===== config.mk =====
export PLATFORM = ihp-sg13g2
export DESIGN_NAME = rounding_arbiter_flat
export DESIGN_NICKNAME = d
export VERILOG_FILES = /design/src/rtl/rounding_arbiter_if.sv /design/src/rtl/rounding_arbiter.sv /design/src/flat_wrapper.sv
export SDC_FILE = /design/constraint.sdc
export NUM_CORES = 1
export LEC_CHECK = 0
export ABC_CLOCK_PERIOD_IN_PS = 2400
export BUFFER_PORTS_ARGS = -buffer_cell sg13g2_buf_2
export CAP_MARGIN = 15
export CORE_MARGIN = 22
export CORE_UTILIZATION = 44
export DETAILED_ROUTE_END_ITERATION = 7
export PLACE_DENSITY = 0.86
export SLEW_MARGIN = 10
export SYNTH_ARGS = -nofsm -noshare
export SYNTH_HDL_FRONTEND = slang
export SYNTH_SLANG_ARGS = --single-unit

===== constraint.sdc =====
create_clock -name clk -period 2.4 [get_ports clk]
set_input_delay 0.48 -clock clk [delete_from_list [all_inputs] [get_ports clk]]
set_output_delay 0.48 -clock clk [all_outputs]
set_load 0.01 [all_outputs]

===== src/rtl/rounding_arbiter_if.sv =====
// rounding_arbiter_if: requester, shared-rounder and result signals of rounding_arbiter.
// The master side drives samples, rounder results and downstream ready; the slave side is the arbiter.
interface rounding_arbiter_if #(
   parameter int N_CH = 4,
   parameter int WIDTH_IN = 32,
   parameter int WIDTH_OUT = 16
);
   localparam int CH_W = $clog2(N_CH);
   logic [N_CH-1:0] s_valid;
   logic [N_CH-1:0] s_ready;
   logic [N_CH*WIDTH_IN-1:0] s_data;
   logic rnd_ena;
   logic [WIDTH_IN-1:0] rnd_din;
   logic [WIDTH_OUT-1:0] rnd_dout;
   logic m_valid;
   logic m_ready;
   logic [WIDTH_OUT-1:0] m_data;
   logic [CH_W-1:0] m_chan;
   modport master (
      output s_valid, s_data, rnd_dout, m_ready,
      input s_ready, rnd_ena, rnd_din, m_valid, m_data, m_chan
   );
   modport slave (
      input s_valid, s_data, rnd_dout, m_ready,
      output s_ready, rnd_ena, rnd_din, m_valid, m_data, m_chan
   );
endinterface


===== src/rtl/rounding_arbiter.sv =====
// rounding_arbiter: round-robin sharing of one pipelined rounder among N_CH sample streams.
// Defining ROUNDING_ARBITER_PERF_EN adds saturating transfer and stall counters.
module rounding_arbiter #(
   parameter int N_CH = 4,
   parameter int WIDTH_IN = 32,
   parameter int WIDTH_OUT = 16,
   parameter int RND_LAT = 2
) (
   input logic clk,
   input logic rst_n,
   rounding_arbiter_if.slave bus
`ifdef ROUNDING_ARBITER_PERF_EN
   ,
   output logic [31:0] perf_xfer_cnt,
   output logic [31:0] perf_stall_cnt
`endif
);
   localparam int CH_W = $clog2(N_CH);
   logic adv, any, xfer;
   logic [CH_W-1:0] grant, ptr;
   logic [RND_LAT-1:0] vld;
   logic [CH_W-1:0] chan [RND_LAT];

   assign adv = !bus.m_valid | bus.m_ready;
   assign any = |bus.s_valid;
   assign xfer = adv & rst_n & any;

   // Scan from farthest to nearest so the first valid channel after ptr wins.
   always_comb begin
      grant = '0;
      for (int k = N_CH; k >= 1; k--)
         if (bus.s_valid[(int'(ptr) + k) % N_CH]) grant = CH_W'((int'(ptr) + k) % N_CH);
   end

   assign bus.s_ready = xfer ? {{(N_CH-1){1'b0}}, 1'b1} << grant : '0;
   assign bus.rnd_din = xfer ? bus.s_data[grant*WIDTH_IN +: WIDTH_IN] : '0;
   assign bus.rnd_ena = adv & rst_n;
   assign bus.m_data = bus.rnd_dout;
   assign bus.m_valid = vld[RND_LAT-1];
   assign bus.m_chan = chan[RND_LAT-1];

   // Tags advance in lockstep with the rounder stages, which also freeze on !adv.
   always_ff @(posedge clk) begin
      if (!rst_n) begin
         vld <= '0;
         ptr <= CH_W'(N_CH-1);
         for (int i = 0; i < RND_LAT; i++) chan[i] <= '0;
      end else if (adv) begin
         vld[0] <= xfer;
         chan[0] <= grant;
         for (int i = 1; i < RND_LAT; i++) begin
            vld[i] <= vld[i-1];
            chan[i] <= chan[i-1];
         end
         if (xfer) ptr <= grant;
      end
   end

`ifdef ROUNDING_ARBITER_PERF_EN
   always_ff @(posedge clk) begin
      if (!rst_n) begin
         perf_xfer_cnt <= '0;
         perf_stall_cnt <= '0;
      end else begin
         if (xfer && perf_xfer_cnt != '1) perf_xfer_cnt <= perf_xfer_cnt + 32'd1;
         if (any && !adv && perf_stall_cnt != '1) perf_stall_cnt <= perf_stall_cnt + 32'd1;
      end
   end
`endif
endmodule


===== src/flat_wrapper.sv =====
// flat-port wrapper written by rule: the top's interface ports become plain ports
module rounding_arbiter_flat 
#(
   parameter int N_CH = 4,
   parameter int WIDTH_IN = 32,
   parameter int WIDTH_OUT = 16,
   parameter int RND_LAT = 2
)
  (clk, rst_n, bus_s_valid, bus_s_data, bus_rnd_dout, bus_m_ready, bus_s_ready, bus_rnd_ena, bus_rnd_din, bus_m_valid, bus_m_data, bus_m_chan);
  rounding_arbiter_if #(.N_CH(N_CH), .WIDTH_IN(WIDTH_IN), .WIDTH_OUT(WIDTH_OUT)) bus_i ();
  input logic clk;
  input logic rst_n;
  input wire logic [$bits(bus_i.s_valid)-1:0] bus_s_valid;
  input wire logic [$bits(bus_i.s_data)-1:0] bus_s_data;
  input wire logic [$bits(bus_i.rnd_dout)-1:0] bus_rnd_dout;
  input wire logic [$bits(bus_i.m_ready)-1:0] bus_m_ready;
  output wire logic [$bits(bus_i.s_ready)-1:0] bus_s_ready;
  output wire logic [$bits(bus_i.rnd_ena)-1:0] bus_rnd_ena;
  output wire logic [$bits(bus_i.rnd_din)-1:0] bus_rnd_din;
  output wire logic [$bits(bus_i.m_valid)-1:0] bus_m_valid;
  output wire logic [$bits(bus_i.m_data)-1:0] bus_m_data;
  output wire logic [$bits(bus_i.m_chan)-1:0] bus_m_chan;
  assign bus_i.s_valid = bus_s_valid;
  assign bus_i.s_data = bus_s_data;
  assign bus_i.rnd_dout = bus_rnd_dout;
  assign bus_i.m_ready = bus_m_ready;
  assign bus_s_ready = bus_i.s_ready;
  assign bus_rnd_ena = bus_i.rnd_ena;
  assign bus_rnd_din = bus_i.rnd_din;
  assign bus_m_valid = bus_i.m_valid;
  assign bus_m_data = bus_i.m_data;
  assign bus_m_chan = bus_i.m_chan;
  rounding_arbiter #(.N_CH(N_CH), .WIDTH_IN(WIDTH_IN), .WIDTH_OUT(WIDTH_OUT), .RND_LAT(RND_LAT)) u_core (.clk(clk), .rst_n(rst_n), .bus(bus_i));
endmodule

==> summary.md, run 1 <==
| Metric | Value |
|---|---|
| Sequential share of power | `0.252` |
| CP Data Required Time | `1.92 ns` |
| Final #Nets | `634` |
| CP cell instances | `buf_2 -> nand2_1 -> a21o_1 -> a221oi_1 -> buf_1 -> buf_1 -> nand4_1 -> nand4_1 -> buf_2` |
| Area of the multi-input gates | `2180 sq um` |
| Vias in the first global route | `2,998` |
| Layout area overhead | `45.7%` |
| Logic pwr share | `0.654` |
| Fin area | `4900 sq um` |
| CP max stage cell | `a221oi_1` |
| Mapped Area | `3360 sq um` |
| Clock H-tree levels | `1` |
| # setup viols final | `0` |
| Sum Neg Setup Slack | `0 ns` |
| WP buf/inv | `4` |
| Area leader, netlist | `nand4_1` |
| Power Internal | `0.000468 W` |
| Total gr overflow | `0` |
| Die height | `131 microns` |
| Clock Sinks | `8` |
| Worst hold margin | `0.303 ns` |
| Maximum root-to-sink buffer count | `2` |
| Post-layout util | `0.678` |
| Startpoint types | `input pin` |
| Reg2Reg Depth | `7` |
| Share of cells above drive strength 1 | `0.385` |
| Cells after Synth | `281` |
| IO Pins | `207` |
| CP peak stage delay | `0.24 ns` |
| Kind of end point of the critical path | `output port` |
| Skew-Pair Late Insertion Delay | `0.16 ns` |
| DIE WIDTH | `131 microns` |
| Reg-to-reg slack, setup | `0.97 ns` |
| Hold Path Class | `reg2reg` |
| Residual DRC | `0` |
| Die area | `17,300 sq um` |
| Fmax | `446 MHz` |
| CTS tree | `done` |
| WHS Path Cells | `2` |
| Maximum number of pins on one net before global-route repair | `9` |
| Post-CTS sizing | `0` |
| CTS buffer count | `3` |
| Sw Ratio | `0.416` |
| Worst Hold End | `u_core.vld[1]` |
| Net Switching | `0.000334 W` |
| Pleak | `172 nW` |
| Root Buffer | `buf_4` |
| Sequential fraction of the synthesis area | `0.117` |
| I/O Buffers | `174` |
| Clk slew on worst S/H paths | `0.04 ns` |
| RR Endpoint | `u_core.chan[0][0]` |
| HPWL Detailed | `12,000 microns` |
| Synthesized flop and latch total | `8` |
| Final Hold Viols | `0` |
| Max-fanout violation count | `0` |
| Fillers | `413` |
| N_taps | `0` |
| MaxCap Viol Count | `0` |
| Crit-path max FO | `8` |
| Top post-synthesis cells by area | `nand4_1 52%, dfrbpq_1 12%, buf_2 6.2%, buf_1 5.6%, buf_16 5.4%` |
| DRT iter0 DRCs | `201` |
| # Post-CTS Setup Buffers | `0` |
| Vias post-DR | `3,057` |
| Outcome | `finished clean` |
| Routed wl Metal4 | `670 microns` |
| Slew Limit Fails | `0` |
| Period utilization | `0.935` |
| Mean post-synth cell area | `12.0 sq um` |
| Sequential Area | `392 sq um` |
| Placer congestion estimate | `0.629` |
| Post-route ant nets | `0` |
| Setup Skew | `0.00262 ns` |
| Metal2 wire length | `7170 microns` |
| DR WL Metal3 | `5780 microns` |
| RSZ-0062 raised after global routing | `no` |
| Least-Margin Pin Slew | `0.266 ns` |
| Avg Vias per Cell | `6.36` |
| WP data arrival | `1.76 ns` |
| N_diodes | `0` |
| Setup ws final | `0.156 ns` |
| Setup Crit Path Kind | `in2out` |
| Total power per unit cell area | `164 nW/um^2` |
| Yosys warns | `1` |
| Core area | `7220 sq um` |
| Distinct cells, synth | `27` |
| Worst rel slew slack | `0.894` |
| Reg2Reg Launch Point | `u_core.ptr[1]` |
| Routed WL | `13,600 microns` |
| Clock power share | `0.093` |
| Top delay family on crit path | `buffers and inverters` |
| DP Worst Slack | `0.183 ns` |
| Commonest non-fill, non-tap cell in the layout | `buf_2` |
| DRT Pass-1 Iters | `4` |
| Rows | `22` |
| Post-DR wirelength/cell | `28.3 microns` |
| Dominant synthesized flop cell | `dfrbpq_1` |
| Commonest non-fill, non-tap cells in the layout | `178 x buf_2, 160 x nand4_1, 74 x buf_1` |
| First-pass GRT wire length | `20,000 microns` |
| Final worst path period need | `2.24 ns` |
| CTS Hold Bufs | `0` |
| Initial antenna violation count | `0` |
| Placed cell areas | `4860 sq um` |
| Global Route Usage Sum | `0.102` |
| Post-synth top area share | `0.518` |
| Peak VDD IR | `0.00136 V` |
| Starting Density | `0.466` |
| Min-delay src | `u_core.vld[0]` |
## power by group through the flow
stage          sequential (W)   clock, W  combinational, W
2_1_floorplan        0.000202          0          0.000345
3_3_place_gp         0.000203          0          0.000504
3_5_place_dp         0.000204          0          0.000516
4_1_cts              0.000202  0.0000776          0.000519
5_1_grt              0.000203  0.0000832          0.000569
6_report             0.000203  0.0000749          0.000526
## synth_stat cells, drive strengths merged (3+ instances only)
cell,n
a21oi,4
nor2b,3
and2,6
nand2,5
nand4,160
mux2,4
inv,5
dfrbpq,8
buf,64
nor2,6
## cell type report
| cell class | instances | share of cell area |
|---|---|---|
| Clock buffer | 3 | 0.00889 |
| Multi-Input combinational cell | 203 | 0.445 |
| Inverter | 5 | 0.00555 |
| Tie cell | 8 | 0.0118 |
| Timing Repair Buffer | 254 | 0.449 |
| Sequential cell | 8 | 0.0800 |
## through the flow
| stage | power [W] | cells |
|---|---|---|
| CTS | 0.000799 | 481 |
| detailed placement | 0.000720 | 478 |
| global route | 0.000855 | 481 |
| floorplan | 0.000547 | 288 |
| finish | 0.000803 | 481 |
| global placement | 0.000707 | 477 |
## how the worst max path moves through the flow
stage | slack [ns] | endpoint | from | cells after the start
2_1_floorplan | 0.66 | bus_rnd_din[26] | bus_s_valid[3] | 8
3_3_place_gp | 0.27 | bus_rnd_din[17] | bus_s_valid[1] | 9
3_5_place_dp | 0.18 | bus_rnd_din[23] | bus_s_valid[0] | 9
4_1_cts | 0.18 | bus_rnd_din[23] | bus_s_valid[0] | 9
5_1_grt | 0.05 | bus_rnd_din[15] | bus_s_valid[3] | 10
6_report | 0.16 | bus_rnd_din[23] | bus_s_valid[0] | 9
## kinds of logic after synthesis
kind of cell / after synthesis / synth area share
muxes: 4 / 0.0216
other: 1 / 0.00216
and+or+nand+nor: 189 / 0.595
DFF: 8 / 0.117
AOI/OAI and AO/OA: 10 / 0.0313
buffers and inverters: 69 / 0.233
## sequential cells by signal (all words and copies together), names as in the netlist
register / cells
u_core.chan: 4
u_core.ptr: 2
u_core.vld: 2
## per-layer routing
layer,vias to the layer above,part of all wire,GRT usage
Metal4,0,0.049,0.00242
Metal2,1401,0.53,0.267
Metal3,135,0.42,0.152
Metal1,1521,-,-
Metal5,-,0,0
## worst register-to-register path, stage by stage (launching register included)
cell,delay [ns]
dfrbpq_1,0.27
mux2_1,0.21
and2_1,0.08
a221oi_1,0.18
buf_1,0.23
buf_1,0.17
a21oi_1,0.09
and2_1,0.09
Note: power is estimated with default switching activity, not from simulation.
==> run 2, diff against run 1 <==
--- a/config.mk
+++ b/config.mk
@@ -8,7 +8,7 @@
 export ABC_CLOCK_PERIOD_IN_PS = 2400
 export BUFFER_PORTS_ARGS = -buffer_cell sg13g2_buf_2
 export CAP_MARGIN = 15
-export CORE_MARGIN = 22
+export CORE_MARGIN = 20
 export CORE_UTILIZATION = 44
 export DETAILED_ROUTE_END_ITERATION = 7
 export PLACE_DENSITY = 0.86
==> summary.md, run 2 (synthesized netlist as in run 1, its figures left out) <==
| Metric | Value |
|---|---|
| Crit-path max FO | `8 (unchanged)` |
| Outcome | `finished clean` |
| First-pass GRT wire length | `19,200 microns (-3.8%)` |
| DIE WIDTH | `127 microns (-3.0%)` |
| CTS buffer count | `3 (unchanged)` |
| Initial antenna violation count | `0 (unchanged)` |
| Reg2Reg Launch Point | `u_core.ptr[1]` |
| Fillers | `424 (+2.7%)` |
| Startpoint types | `input pin` |
| # Post-CTS Setup Buffers | `0 (unchanged)` |
| Vias post-DR | `2,990 (-2.2%)` |
| N_diodes | `0 (unchanged)` |
| WHS Path Cells | `2 (unchanged)` |
| Final #Nets | `627 (-1.1%)` |
| Least-Margin Pin Slew | `0.265 ns (-0.000964 ns)` |
| Reg-to-reg slack, setup | `1.23 ns (+0.26 ns)` |
| Sum Neg Setup Slack | `0 ns (unchanged)` |
| HPWL Detailed | `11,200 microns (-6.4%)` |
| Root Buffer | `buf_4` |
| I/O Buffers | `174 (unchanged)` |
| N_taps | `0 (unchanged)` |
| WP data arrival | `1.64 ns (-0.12 ns)` |
| Kind of end point of the critical path | `output port` |
| IO Pins | `207 (unchanged)` |
| Final Hold Viols | `0 (unchanged)` |
| # setup viols final | `0 (unchanged)` |
| Die height | `127 microns (-3.0%)` |
| DRT iter0 DRCs | `146 (-27%)` |
| Share of cells above drive strength 1 | `0.405 (+0.0204)` |
| Global Route Usage Sum | `0.104 (+0.00221)` |
| Layout area overhead | `46.0%` |
| Reg2Reg Depth | `6 (-1)` |
| Clock Sinks | `8 (unchanged)` |
| RSZ-0062 raised after global routing | `no` |
| Worst hold margin | `0.290 ns (-0.0127 ns)` |
| Rows | `22 (unchanged)` |
| Maximum number of pins on one net before global-route repair | `9 (unchanged)` |
| Top flop regs | `u_core.chan (4), u_core.ptr (2), u_core.vld (2)` |
| CP startpoint | `bus_s_valid[3]` |
| Post-route ant nets | `0 (unchanged)` |
| Total power per unit cell area | `165 nW/um^2 (+0.70%)` |
| Fmax | `471 MHz (+5.6%)` |
| Max reg flops | `4 (unchanged)` |
| Period utilization | `0.885 (-0.0499)` |
| CP cell instances | `buf_2 -> or2_1 -> or3_1 -> nor2b_2 -> buf_8 -> buf_1 -> buf_1 -> nand4_1 -> nand4_1 -> buf_2` |
| Number of cells after detailed placement | `471 (-1.5%)` |
| Clk slew on worst S/H paths | `0.03 ns (about the same)` |
| Pleak | `171 nW (-1.0%)` |
| CP max stage cell | `nor2b_2` |
| Die area | `16,200 sq um (-6.0%)` |
| Finished Layout Cells | `474 (-1.5%)` |
| Top delay family on crit path | `simple AND/OR/NAND/NOR gates` |
| Total gr overflow | `0 (unchanged)` |
| Avg Vias per Cell | `6.31 (-0.75%)` |
| Max-fanout violation count | `0 (unchanged)` |
| Post-DR wirelength/cell | `27.3 microns (-3.6%)` |
| Vias in the first global route | `2,890 (-3.6%)` |
| Worst rel slew slack | `0.894 (about the same)` |
| CTS Hold Bufs | `0 (unchanged)` |
| Core area | `7220 sq um (unchanged)` |
| Commonest non-fill, non-tap cell in the layout | `buf_2` |
| Final worst path period need | `2.12 ns (-0.120 ns)` |
| WP buf/inv | `5 (+1)` |
| Commonest non-fill, non-tap cells in the layout | `181 x buf_2, 160 x nand4_1, 60 x buf_1` |
| CP Data Required Time | `1.92 ns (about the same)` |
| CTS tree | `done` |
| Skew-Pair Late Insertion Delay | `0.16 ns (about the same)` |
| Starting Density | `0.466 (unchanged)` |
| Maximum root-to-sink buffer count | `2 (unchanged)` |
| Placer congestion estimate | `0.634 (+0.86%)` |
| Slew Limit Fails | `0 (unchanged)` |
| Post-CTS sizing | `0 (unchanged)` |
| Setup Crit Path Kind | `in2out` |
| Peak VDD IR | `0.00238 V (+75%)` |
| Hold Path Class | `reg2reg` |
| RR Endpoint | `u_core.ptr[1]` |
| CP peak stage delay | `0.18 ns (-0.06 ns)` |
| Min-delay src | `u_core.vld[0]` |
| Setup Skew | `0.000514 ns (-0.00211 ns)` |
| Largest Register | `u_core.chan` |
| Clock H-tree levels | `1 (unchanged)` |
| Routed WL | `12,900 microns (-5.0%)` |
| Worst Hold End | `u_core.vld[1]` |
| MaxCap Viol Count | `0 (unchanged)` |
| Residual DRC | `0 (unchanged)` |
| DRT Pass-1 Iters | `4 (unchanged)` |
run 2: changes by cell type in the layout (fill, tap and decap cells not counted), sizes merged:
cell and delta:
buf -7
run 2: report_power, final:
| group | internal, W | switching (W) |
|---|---|---|
| clock | 0.0000456 | 0.0000279 |
| combinational | 0.000237 | 0.000297 |
| sequential | 0.000195 | 0.00000703 |
run 2: through the flow:
step / util / instance area, sq um / total power, W / setup slack, ns
3_5_place_dp: 0.674 / 4870 / 0.000729 / 0.289
3_3_place_gp: 0.674 / 4870 / 0.000717 / 0.291
6_report: 0.680 / 4910 / 0.000810 / 0.276
5_1_grt: 0.680 / 4910 / 0.000863 / 0.156
4_1_cts: 0.680 / 4910 / 0.000805 / 0.274
2_1_floorplan: - / 3410 / 0.000547 / 0.660
run 2: cell type report:
type	instances	area, sq um	share of cell area
clock buffer	3	43.5	0.00887
inverter	5	27.2	0.00554
multi-input combinational	203	2180	0.444
sequential	8	392	0.0798
tie	8	58.1	0.0118
timing repair buffer	247	2210	0.450
run 2: worst max-delay path by stage:
stage	cells after the start	endpoint
finish	10	bus_rnd_din[11]
global route	9	bus_rnd_din[5]
CTS	10	bus_rnd_din[18]
detailed placement	10	bus_rnd_din[18]
global placement	10	bus_rnd_din[3]
floorplan	8	bus_rnd_din[26]
run 2: worst min-delay path, delay by kind of cell (launching register included):
| family | cells | cell delay [ns] |
|---|---|---|
| flip-flops | 1 | 0.18 |
| buffers and inverters | 1 | 0.03 |
| AO/OA/AOI/OAI | 1 | 0.05 |
run 2: metal layers:
metal | track usage | wire length (microns) | up-vias
Metal5 | 0 | 0 | -
Metal4 | 0.00324 | 439 | 0
Metal3 | 0.153 | 5370 | 111
Metal2 | 0.276 | 7130 | 1368
Metal1 | - | - | 1511
==> run 3, diff against run 2 <==
--- a/config.mk
+++ b/config.mk
@@ -5,11 +5,12 @@
 export SDC_FILE = /design/constraint.sdc
 export NUM_CORES = 1
 export LEC_CHECK = 0
+export ABC_AREA = 1
 export ABC_CLOCK_PERIOD_IN_PS = 2400
 export BUFFER_PORTS_ARGS = -buffer_cell sg13g2_buf_2
 export CAP_MARGIN = 15
 export CORE_MARGIN = 20
-export CORE_UTILIZATION = 44
+export CORE_UTILIZATION = 45
 export DETAILED_ROUTE_END_ITERATION = 7
 export PLACE_DENSITY = 0.86
 export SLEW_MARGIN = 10
==> summary.md, run 3 <==
| Metric | Value |
|---|---|
| Outcome | `finished clean` |
| Distinct cells, synth | `19 (-30%)` |
| Setup ws final | `0.154 ns (-0.122 ns)` |
| Worst rel slew slack | `0.931 (+0.0368)` |
| Vias in the first global route | `3,005 (+4.0%)` |
| Die area | `16,700 sq um (+2.6%)` |
| IO Pins | `207 (unchanged)` |
| WP data arrival | `1.77 ns (+0.13 ns)` |
| Clock H-tree levels | `1 (unchanged)` |
| I/O Buffers | `174 (unchanged)` |
| Clock Sinks | `8 (unchanged)` |
| Peak VDD IR | `0.00806 V (+240%)` |
| Synthesized flop and latch total | `8 (unchanged)` |
| Hold Path Class | `reg2reg` |
| Max-fanout violation count | `0 (unchanged)` |
| CTS tree | `done` |
| Share of cells above drive strength 1 | `0.329 (-0.0763)` |
| Final worst path period need | `2.25 ns (+0.122 ns)` |
| Clk slew on worst S/H paths | `0.04 ns (about the same)` |
| Sequential share of power | `0.128 (-0.121)` |
| Top flop regs | `u_core.chan (4), u_core.ptr (2), u_core.vld (2)` |
| Maximum root-to-sink buffer count | `2 (unchanged)` |
| Setup Skew | `0.00119 ns (+0.000680 ns)` |
| Yosys warns | `1 (unchanged)` |
| CP Data Required Time | `1.92 ns (about the same)` |
| Least-Margin Pin Slew | `0.173 ns (-0.0922 ns)` |
| MaxCap Viol Count | `0 (unchanged)` |
| Top-count cell post-synth | `nand2_1` |
| Starting Density | `0.484 (+0.0182)` |
| Sum Neg Setup Slack | `0 ns (unchanged)` |
| Net Switching | `0.000933 W (+180%)` |
| Slew Limit Fails | `0 (unchanged)` |
| Post-route ant nets | `0 (unchanged)` |
| Max reg flops | `4 (unchanged)` |
| Placed cell areas | `5130 sq um (+5.3%)` |
| Top cell by count, worst path | `nand2_1` |
| Dominant synthesized flop cell | `dfrbpq_1` |
| Residual DRC | `0 (unchanged)` |
| DRT Pass-1 Iters | `4 (unchanged)` |
| Post-CTS sizing | `0 (unchanged)` |
| DRT iter0 DRCs | `204 (+40%)` |
| Post-synth top area share | `0.268 (-0.250)` |
| Cells after Synth | `396 (+41%)` |
| Initial antenna violation count | `0 (unchanged)` |
| Final #Nets | `734 (+17%)` |
| DP Worst Slack | `0.170 ns (-0.120 ns)` |
| Core area | `7380 sq um (+2.2%)` |
| N_diodes | `0 (unchanged)` |
| # setup viols final | `0 (unchanged)` |
| Fin area | `5180 sq um (+5.4%)` |
| Final Total Pwr | `0.00176 W (+120%)` |
| Fmax | `445 MHz (-5.4%)` |
| Commonest non-fill, non-tap cells in the layout | `183 x buf_2, 132 x nand2_1, 105 x nand3_1` |
| Mapped Area | `3570 sq um (+6.2%)` |
| Routed wl Metal4 | `402 microns (-8.4%)` |
| Avg Vias per Cell | `5.20 (-18%)` |
| Crit-path max FO | `8 (unchanged)` |
| Maximum number of pins on one net before global-route repair | `9 (unchanged)` |
| Mean post-synth cell area | `9.02 sq um (-25%)` |
| First-pass GRT wire length | `19,500 microns (+1.2%)` |
| CP max stage cell | `buf_1` |
| Total gr overflow | `0 (unchanged)` |
| DIE WIDTH | `129 microns (+1.3%)` |
| Layout area overhead | `44.9%` |
| Metal2 wire length | `7280 microns (+2.1%)` |
| Startpoint types | `input pin` |
| Clock power share | `0.045 (-0.046)` |
| Root Buffer | `buf_4` |
| Pleak | `162 nW (-5.0%)` |
| Global Route Usage Sum | `0.104 (+0.000534)` |
| Largest Register | `u_core.chan` |
| Period utilization | `0.936 (+0.0509)` |
| Total power per unit cell area | `339 nW/um^2 (+110%)` |
| DR WL Metal3 | `5770 microns (+7.5%)` |
| Placer congestion estimate | `0.627 (-1.2%)` |
| Kind of end point of the critical path | `output port` |
| Rows | `22 (unchanged)` |
| Logic pwr share | `0.828 (+0.168)` |
| Power Internal | `0.000825 W (+73%)` |
| # Post-CTS Setup Buffers | `0 (unchanged)` |
| CTS Hold Bufs | `0 (unchanged)` |
| Area leader, netlist | `nand2_1` |
| Sequential fraction of the synthesis area | `0.110 (-0.00681)` |
| CP cell instances | `buf_2 -> nand2_1 -> nand2_1 -> inv_1 -> nand2_1 -> nand2_2 -> nand2_1 -> nand3_1 -> nand2_2 -> buf_1 -> buf_1 -> nand3_1 -> nand2_1 -> nor2_1 -> nor2b_1 -> buf_2` |
| CTS buffer count | `3 (unchanged)` |
| Sw Ratio | `0.531 (+0.120)` |
| Final Hold Viols | `0 (unchanged)` |
| Vias post-DR | `3,021 (+1.0%)` |
| Worst hold margin | `0.297 ns (+0.00677 ns)` |
| CP peak stage delay | `0.20 ns (+0.02 ns)` |
| Setup Crit Path Kind | `in2out` |
| Top post-synthesis cells by area | `nand2_1 27%, nand3_1 27%, dfrbpq_1 11%, nor2b_1 8.6%, nor2_1 7.5%` |
| Skew-Pair Late Insertion Delay | `0.17 ns (about the same)` |
| HPWL Detailed | `11,900 microns (+6.4%)` |
| Commonest non-fill, non-tap cell in the layout | `buf_2` |
| Die height | `129 microns (+1.3%)` |
| Post-DR wirelength/cell | `23.2 microns (-15%)` |
| Top cells by count, synth | `132 x nand2_1, 105 x nand3_1, 37 x nor2_1, 34 x nor2b_1, 31 x buf_1` |
| N_taps | `0 (unchanged)` |
| Routed WL | `13,500 microns (+4.0%)` |
| Fillers | `457 (+7.8%)` |
-- run 3: kinds of logic after synthesis --
group                  synth area share
AO/OA/AOI/OAI                    0.0203
XOR/XNOR                        0.00813
buffers and inverters             0.144
flip-flops                        0.110
other                           0.00203
AND/OR/NAND/NOR                   0.716
-- run 3: final timing paths --
kind,start,end,slack (ns),depth (start not counted)
max,bus_s_valid[2],bus_rnd_din[15],0.15,16
min,u_core.chan[0][0],u_core.chan[0][2],0.30,2
max reg2reg,u_core.ptr[0],u_core.chan[0][0],1.04,12
min reg2reg,u_core.chan[0][0],u_core.chan[0][2],0.30,2
-- run 3: worst max-delay path: cells and delay by family --
family | cells | cell delay, ns
simple gates | 11 | 0.71
buf+inv | 5 | 0.56
-- run 3: layout make-up --
type	instances	area, sq um	share of cell area
clock buffers	3	43.5	0.00841
inverters	16	88.9	0.0172
multi-input cells	325	2660	0.514
flip-flops and latches	8	392	0.0757
tie cells	8	58.1	0.0112
repair buffers	221	1940	0.374
-- run 3: metrics by stage --
step,instances,utilization
floorplan,403,-
global placement,578,0.694
detailed placement,578,0.694
CTS,581,0.700
global route,581,0.701
finish,581,0.701
-- run 3: metal layers --
metal | part of all wire | GRT usage
Metal5 | 0 | 0
Metal4 | 0.030 | 0.00201
Metal3 | 0.43 | 0.159
Metal2 | 0.54 | 0.270
-- run 3: power by group through the flow --
stage,Clock (W),Sequential (W),Combinational [W]
detailed placement,0,0.000226,0.00142
global placement,0,0.000226,0.00139
global route,0.0000832,0.000226,0.00162
finish,0.0000785,0.000224,0.00145
floorplan,0,0.000224,0.00100
CTS,0.0000786,0.000225,0.00143
